$ cat src/rtl/rtc_bus_sequencer_if.sv
// rtc_bus_sequencer_if: user request/response and RTC bus-buffer/strobe signals of one sequencer.
//  slave modport  : the sequencer (takes req_wr/req_rd/addr/wdata/buf_din, drives the rest)
//  master modport : the requester plus bus buffer side (drives requests and buf_din)
//  req_wr/req_rd/addr/wdata : access request; busy/done/rdata : access status and read result
//  buf_dir/buf_dout/buf_din : bidirectional buffer control and data
//  rtc_cs_n/rtc_rd_n/rtc_wr_n/rtc_ad : RTC strobes
interface rtc_bus_sequencer_if;
  logic       req_wr;
  logic       req_rd;
  logic [7:0] addr;
  logic [7:0] wdata;
  logic       busy;
  logic       done;
  logic [7:0] rdata;
  logic       buf_dir;
  logic [7:0] buf_dout;
  logic [7:0] buf_din;
  logic       rtc_cs_n;
  logic       rtc_rd_n;
  logic       rtc_wr_n;
  logic       rtc_ad;
  modport slave (
    input  req_wr, req_rd, addr, wdata, buf_din,
    output busy, done, rdata, buf_dir, buf_dout, rtc_cs_n, rtc_rd_n, rtc_wr_n, rtc_ad
  );
  modport master (
    output req_wr, req_rd, addr, wdata, buf_din,
    input  busy, done, rdata, buf_dir, buf_dout, rtc_cs_n, rtc_rd_n, rtc_wr_n, rtc_ad
  );
endinterface

$ cat src/rtl/rtc_bus_sequencer.sv
// rtc_bus_sequencer: runs one RTC register write or read over the multiplexed 8-bit address/data bus.
//  clk   : system clock, posedge
//  reset : synchronous, active-low
//  bus   : rtc_bus_sequencer_if.slave (requests, status, buffer control, RTC strobes)
//  T_PH  : cycles per bus phase (2..15)
module rtc_bus_sequencer #(
  parameter int T_PH = 4
) (
  input logic              clk,
  input logic              reset,
  rtc_bus_sequencer_if.slave bus
);
  localparam logic [2:0] IDLE  = 3'd0;
  localparam logic [2:0] A_SET = 3'd1;
  localparam logic [2:0] A_STB = 3'd2;
  localparam logic [2:0] A_HLD = 3'd3;
  localparam logic [2:0] D_SET = 3'd4;
  localparam logic [2:0] D_STB = 3'd5;
  localparam logic [2:0] D_HLD = 3'd6;
  localparam logic [2:0] DONE  = 3'd7;
  logic [2:0] st, st_n;
  logic [3:0] cnt, cnt_n;
  logic       op_rd, op_n;
  logic [7:0] addr_q, wdata_q, addr_n, wdata_n;
  logic       last, a_ph, d_ph;
  assign last = cnt == 4'(T_PH - 1);
  // Phase states are numbered consecutively, so the timed walk is just +1.
  always_comb begin
    st_n  = st;
    cnt_n = 4'd0;
    if (st == IDLE)
      st_n = (bus.req_wr | bus.req_rd) ? A_SET : IDLE;
    else if (st == DONE)
      st_n = IDLE;
    else begin
      st_n  = last ? st + 3'd1 : st;
      cnt_n = last ? 4'd0 : cnt + 4'd1;
    end
  end
  // Outputs are registered from the next state; in IDLE the incoming request
  // is what the first A_SET cycle must already reflect.
  assign op_n    = (st == IDLE) ? !bus.req_wr : op_rd;
  assign addr_n  = (st == IDLE) ? bus.addr : addr_q;
  assign wdata_n = (st == IDLE) ? bus.wdata : wdata_q;
  assign a_ph    = st_n inside {[A_SET:A_HLD]};
  assign d_ph    = st_n inside {[D_SET:D_HLD]};
  always_ff @(posedge clk) begin
    if (!reset) begin
      st           <= IDLE;
      cnt          <= 4'd0;
      op_rd        <= 1'b0;
      addr_q       <= 8'd0;
      wdata_q      <= 8'd0;
      bus.busy     <= 1'b0;
      bus.done     <= 1'b0;
      bus.rdata    <= 8'd0;
      bus.buf_dir  <= 1'b0;
      bus.buf_dout <= 8'd0;
      bus.rtc_cs_n <= 1'b1;
      bus.rtc_rd_n <= 1'b1;
      bus.rtc_wr_n <= 1'b1;
      bus.rtc_ad   <= 1'b0;
    end else begin
      st           <= st_n;
      cnt          <= cnt_n;
      op_rd        <= op_n;
      addr_q       <= addr_n;
      wdata_q      <= wdata_n;
      bus.busy     <= st_n != IDLE;
      bus.done     <= st_n == DONE;
      bus.rtc_cs_n <= !(a_ph | d_ph);
      bus.rtc_ad   <= d_ph;
      // A read releases the bus from the first D_SET cycle for turnaround.
      bus.buf_dir  <= a_ph | (d_ph & !op_n);
      bus.buf_dout <= a_ph ? addr_n : (d_ph & !op_n) ? wdata_n : 8'd0;
      bus.rtc_wr_n <= !((st_n == A_STB) | ((st_n == D_STB) & !op_n));
      bus.rtc_rd_n <= !((st_n == D_STB) & op_n);
      // buf_din lags the bus by one clock: during the first D_HLD cycle it
      // holds the bus value seen at the edge that ended D_STB.
      if (st == D_HLD && cnt == 4'd0 && op_rd)
        bus.rdata <= bus.buf_din;
    end
  end
endmodule

$ cat src/flat_wrapper.sv
// flat-port wrapper written by rule: the top's interface ports become plain ports
module rtc_bus_sequencer_flat 
#(
  parameter int T_PH = 4
)
  (clk, reset, bus_req_wr, bus_req_rd, bus_addr, bus_wdata, bus_buf_din, bus_busy, bus_done, bus_rdata, bus_buf_dir, bus_buf_dout, bus_rtc_cs_n, bus_rtc_rd_n, bus_rtc_wr_n, bus_rtc_ad);
  rtc_bus_sequencer_if bus_i ();
  input logic clk;
  input logic reset;
  input wire logic [$bits(bus_i.req_wr)-1:0] bus_req_wr;
  input wire logic [$bits(bus_i.req_rd)-1:0] bus_req_rd;
  input wire logic [$bits(bus_i.addr)-1:0] bus_addr;
  input wire logic [$bits(bus_i.wdata)-1:0] bus_wdata;
  input wire logic [$bits(bus_i.buf_din)-1:0] bus_buf_din;
  output wire logic [$bits(bus_i.busy)-1:0] bus_busy;
  output wire logic [$bits(bus_i.done)-1:0] bus_done;
  output wire logic [$bits(bus_i.rdata)-1:0] bus_rdata;
  output wire logic [$bits(bus_i.buf_dir)-1:0] bus_buf_dir;
  output wire logic [$bits(bus_i.buf_dout)-1:0] bus_buf_dout;
  output wire logic [$bits(bus_i.rtc_cs_n)-1:0] bus_rtc_cs_n;
  output wire logic [$bits(bus_i.rtc_rd_n)-1:0] bus_rtc_rd_n;
  output wire logic [$bits(bus_i.rtc_wr_n)-1:0] bus_rtc_wr_n;
  output wire logic [$bits(bus_i.rtc_ad)-1:0] bus_rtc_ad;
  assign bus_i.req_wr = bus_req_wr;
  assign bus_i.req_rd = bus_req_rd;
  assign bus_i.addr = bus_addr;
  assign bus_i.wdata = bus_wdata;
  assign bus_i.buf_din = bus_buf_din;
  assign bus_busy = bus_i.busy;
  assign bus_done = bus_i.done;
  assign bus_rdata = bus_i.rdata;
  assign bus_buf_dir = bus_i.buf_dir;
  assign bus_buf_dout = bus_i.buf_dout;
  assign bus_rtc_cs_n = bus_i.rtc_cs_n;
  assign bus_rtc_rd_n = bus_i.rtc_rd_n;
  assign bus_rtc_wr_n = bus_i.rtc_wr_n;
  assign bus_rtc_ad = bus_i.rtc_ad;
  rtc_bus_sequencer #(.T_PH(T_PH)) u_core (.clk(clk), .reset(reset), .bus(bus_i));
endmodule
$ cat config.mk
export PLATFORM = ihp-sg13g2
export DESIGN_NAME = rtc_bus_sequencer_flat
export DESIGN_NICKNAME = d
export VERILOG_FILES = /design/src/rtl/rtc_bus_sequencer_if.sv /design/src/rtl/rtc_bus_sequencer.sv /design/src/flat_wrapper.sv
export SDC_FILE = /design/constraint.sdc
export NUM_CORES = 1
export LEC_CHECK = 0
export BUFFER_PORTS_ARGS = -buffer_cell sg13g2_buf_2
export CORE_MARGIN = 20
export CORE_UTILIZATION = 43
export DETAILED_ROUTE_END_ITERATION = 10
export PLACE_DENSITY = 0.77
export SYNTH_ARGS = -nofsm -noshare
export SYNTH_HDL_FRONTEND = slang
export SYNTH_SLANG_ARGS = --single-unit
$ cat constraint.sdc
create_clock -name clk -period 1.15 [get_ports clk]
set_input_delay 0.0575 -clock clk [delete_from_list [all_inputs] [get_ports clk]]
set_output_delay 0.0575 -clock clk [all_outputs]
set_load 0.05 [all_outputs]
* After elaboration in Yosys (flattened, before gate mapping)
Cells that the tools add are included.
** Word-level totals
- Bits in registers :: 47
- Output and inout bits :: 23
- Logic and storage cells :: 56
- Input bits :: 28
** Operators by class
- Equal/unequal tests :: 6
- Order comparisons :: 4
- Add/subtract/negate cells :: 2
- Bitwise logic cells :: 8
- Reduce and logical (&&, ||, !) cells :: 13
- Mux-type cells :: 9
** Operators with widths (number)
- $mux 8 :: 4
- $eq 3x3->1 const B :: 4
- $mux 3 :: 3
- $logic_not 1->1 :: 5
- $add 4x1->4 const B :: 1
- $eq 4x2->1 const B :: 1
- $logic_and 1x1->1 :: 4
- $logic_not 4->1 :: 1
- $or 1x1->1 :: 4
- $reduce_or 4->1 :: 1
- $add 3x1->3 const B :: 1
- $and 1x1->1 :: 3
- $eq 3x2->1 const B :: 1
- $ge 3x1->1 const B :: 1
- $ge 3x3->1 const B :: 1
- $le 3x2->1 const B :: 1
- $le 3x3->1 const B :: 1
- $logic_not 3->1 :: 1
- $reduce_bool 3->1 :: 1
- $mux 1 :: 2
- $not 1->1 :: 1

* Longest topological paths before layout
- Depth in word-level cells :: 9
- Depth in mapped cells :: 6
- Gate-level depth less buffers :: 4

* Worst setup path before layout
No wires, ideal clock.
- Kind :: register -> register
- From :: register u_core.st[0]
- To :: register, netlist name u_core.bus.rdata[2]
- Stages on the path, launching flop included :: 7
- Arrival :: 0.911 ns
- Path buffers :: 2
- Setup time :: 0.131 ns
- Setup slack :: 0.108 ns
- Required time :: 1.019 ns
- Path through :: dfrbpq_1 -> buf_8 -> nand3b_1 -> nor4_2 -> buf_8 -> nand2b_1 -> a21oi_2
** Between the ends
- Longest elaborated chain between the ends :: 3
** Ends and longest elaborated chain
- from (decl) :: RTL line rtc_bus_sequencer.sv:21 : logic [2:0] st, st_n;
- from (signal assigned) :: RTL line rtc_bus_sequencer.sv:64 : st <= st_n;
- $eq 3x3->1 :: RTL line rtc_bus_sequencer.sv:80 : if (st == D_HLD && cnt == 4'd0 && op_rd)
- $logic_and 1x1->1 (2 in series) :: RTL line rtc_bus_sequencer.sv:80
Every way passes these cells.
A chain may end at the register's enable or synchronous reset.

* Worst setup path after layout
- From :: register u_core.cnt[2]
- To :: register, netlist name u_core.bus.rdata[5]
** Between the ends
- Longest elaborated chain between the ends :: 3
** Ends and longest elaborated chain
- from (decl) :: RTL line rtc_bus_sequencer.sv:22 : logic [3:0] cnt, cnt_n;
- from (signal assigned) :: RTL line rtc_bus_sequencer.sv:65 : cnt <= cnt_n;
- $logic_not 4->1 :: RTL line rtc_bus_sequencer.sv:80
- $logic_and 1x1->1 (2 in series) :: RTL line rtc_bus_sequencer.sv:80
Every way passes these cells.

==> flow_summary_export.csv <==
group,metric,value,unit
floorplan,coreArea,0.00871,mm^2
final_layout,mostFrequentLayoutCell,"buf_2",
synth,synthXorXnorAreaFrac,1.09,%
min_path,min_path_type,"primary input to register",
clocking,clk_pin_slew,50,ps
status,outcome,"completed",
timing,finalSetupTns,0,ps
final_layout,num-nets-final,360,
floorplan,rows,24,
floorplan,die_y,137,um
routing,wl_metal4,109,um
setup_path,crit_path_cell_trace,"or2_1 > nor4_2 > buf_8 > buf_2 > nand2b_1 > a21oi_2",
setup_path,critPathMaxFanout,8,
clocking,clock_latency,230,ps
clocking,cts_root_buf,"buf_4",
floorplan,io_pins,51,
synth,ys_seq_area_share,57.5,%
synth,synth_seq_cells,47,
routing,firstDrtPassIters,4,
final_layout,finish.utilization,58.7,%
timing,drv_fanout,0,
timing,slew_headroom,91.8,%
timing,fin_crit,1080,ps
timing,min_period_over_period,93.7,%
clocking,clock-sinks,47,
place,placed_cells,313,
final_layout,syn_to_final_growth,27.6,%
synth,synthFlopType,"dfrbpq_1",
final_layout,drive_above_1_share,26.0,%
routing,viasPerCell,5.05,
clocking,cts_max_level,3,
synth,synthMuxAreaShare,7.70,%
floorplan,dieWidth,137,um
routing,route.detailed.drc,0,
power,power_leakage,0.249,uW
timing,rsz0062_at_grt,"false",
setup_path,crit_required,1260,ps
final_layout,stdcell_count,331,
timing,worst_slew_pin_slew,205,ps
place,dp_slack,76.7,ps
routing,postRouteAntennaNets,0,
synth,synth_cells,208,
setup_path,path_delay_family,"simple AND/OR/NAND/NOR gates",
setup_path,start_kind,"register",
run,cap_violations,0,
power,power.density,641,mW/mm^2
synth,synth-simple-area-share,19.0,%
floorplan,taps,0,
power,ir_worst_vdd,7.84,mV
synth,yosysWarnings,1,
clocking,cts_setup_buffers,0,
clocking,cts_tree,"built",
place,place_hpwl,5.56,mm
setup_path,cp_num_buf_inv,2,
clocking,cts-buffers-inserted,9,
place,globalplace.congestion,0.534,
place,portBuffers,50,
timing,skew,3.12,ps
timing,final_max_slew_viol_count,0,
synth,syn_avg_cell_area,19.3,um^2
final_layout,num-fill-cells,479,
timing,setup_viol,0,
setup_path,crit_type,"register to register",
setup_path,cp_slowest_stage_delay,210,ps
routing,vias,1670,
synth,syn-cell-area,0.00401,mm^2
setup_path,cp.arrival,1190,ps
setup_path,worst-r2r-setup-slack,70,ps
routing,metal2_length,3.84,mm
timing,max_freq,928,MHz
global_routing,grt_max_degree,9,
synth,synth-compound-area-share,8.83,%
global_routing,first_global_vias,1786,
global_routing,grt.total_usage,5.51,%
clocking,clk_path_buf_depth,2,
floorplan,start_util,46.0,%
final_layout,diodes,0,
global_routing,antenna_found_initial,0,
setup_path,crit_path_top_delay_cell,"dfrbpq_1",
routing,dr.first_iter.drc_count,102,
floorplan,dieArea,0.0186,mm^2
setup_path,endpoint_kind,"register",
routing,detail_route.wl_per_cell,21.4,um
global_routing,grt_pass1_wl,11.0,mm
synth,yosysUniqueCellTypes,30,
timing,whs,36.7,ps
final_layout,layout_common_cells,"buf_2 (55), dfrbpq_1 (47), tiehi (47)",
synth,synth_comb_area_leader,"simple AND/OR/NAND/NOR gates",
routing,wl,7.07,mm
global_routing,grt-ovfl-total,0,
routing,metal3_length,3.12,mm
timing,fin_ws,72.1,ps
timing,hold_violations,0,
-- area by class of cell --
cell class | count | area [um^2] | area share (%)
inverters | 13 | 70.8 | 1.38
tie cells | 47 | 341 | 6.67
clock buffers | 9 | 131 | 2.56
repair buffers | 79 | 793 | 15.5
clock inverters | 1 | 5.44 | 0.106
flip-flops and latches | 47 | 2300 | 45.0
multi-input cells | 135 | 1470 | 28.7
-- worst paths after layout --
check             cells past startpoint           startpoint             endpoint
setup reg to reg                      6        u_core.cnt[2]  u_core.bus.rdata[5]
hold / removal                        2                reset     u_core.addr_q[0]
hold reg to reg                       2  u_core.bus.rdata[2]  u_core.bus.rdata[2]
setup / recovery                      6        u_core.cnt[2]  u_core.bus.rdata[5]
-- cells by family after synthesis --
kind of cell,after synthesis
buffers and inverters,25
other,1
AO/OA/AOI/OAI,32
multiplexers,17
flip-flops,47
XOR/XNOR,3
AND/OR/NAND/NOR,83
-- registers in the layout, indices dropped and copies added, names as in the netlist --
| name | flops |
|---|---|
| u_core.bus.rtc_rd_n | 1 |
| u_core.bus.rtc_cs_n | 1 |
| u_core.bus.buf_dir | 1 |
| u_core.addr_q | 8 |
| u_core.st | 3 |
| u_core.cnt | 4 |
| u_core.wdata_q | 8 |
| u_core.bus.rtc_wr_n | 1 |
| u_core.op_rd | 1 |
| u_core.bus.rdata | 8 |
| u_core.bus.done | 1 |
| u_core.bus.rtc_ad | 1 |
| u_core.bus.busy | 1 |
| u_core.bus.buf_dout | 8 |
-- through the flow --
stage	power, uW	cell area [um^2]
5_1_grt	3400	5110
4_1_cts	3300	5100
6_report	3280	5110
2_1_floorplan	2570	4340
3_5_place_dp	2660	4830
3_3_place_gp	2650	4830
-- where the power goes --
part	switching, uW	internal (uW)
sequential	18.8	2290
combinational	182	159
clock	335	290
-- metal layers --
metal	track usage, %	share of wire, %
Metal3	8.49	44
Metal5	0	0
Metal4	0	1.5
Metal2	14.2	54
-- what timing repair did --
action,4_1_cts,5_1_grt
setup endpoints to repair,0,6
hold buffers,8,0
endpoints found under the hold margin,8,0
gates resized for setup,0,4
-- cell usage after synthesis (5+ instances only) --
cell type	instances	area (um^2)
a21oi_2	8	116
mux2_1	17	308
a21oi_1	8	72.6
o21ai_1	11	99.8
nand4_1	8	87.1
nor2_1	11	79.8
dfrbpq_1	47	2300
nor3_1	6	54.4
nand2_1	13	94.3
nand2b_1	11	99.8
inv_1	13	70.8
buf_1	5	36.3
nand2_2	8	87.1
and2_1	12	109
Power figures use the tool's default switching activity.
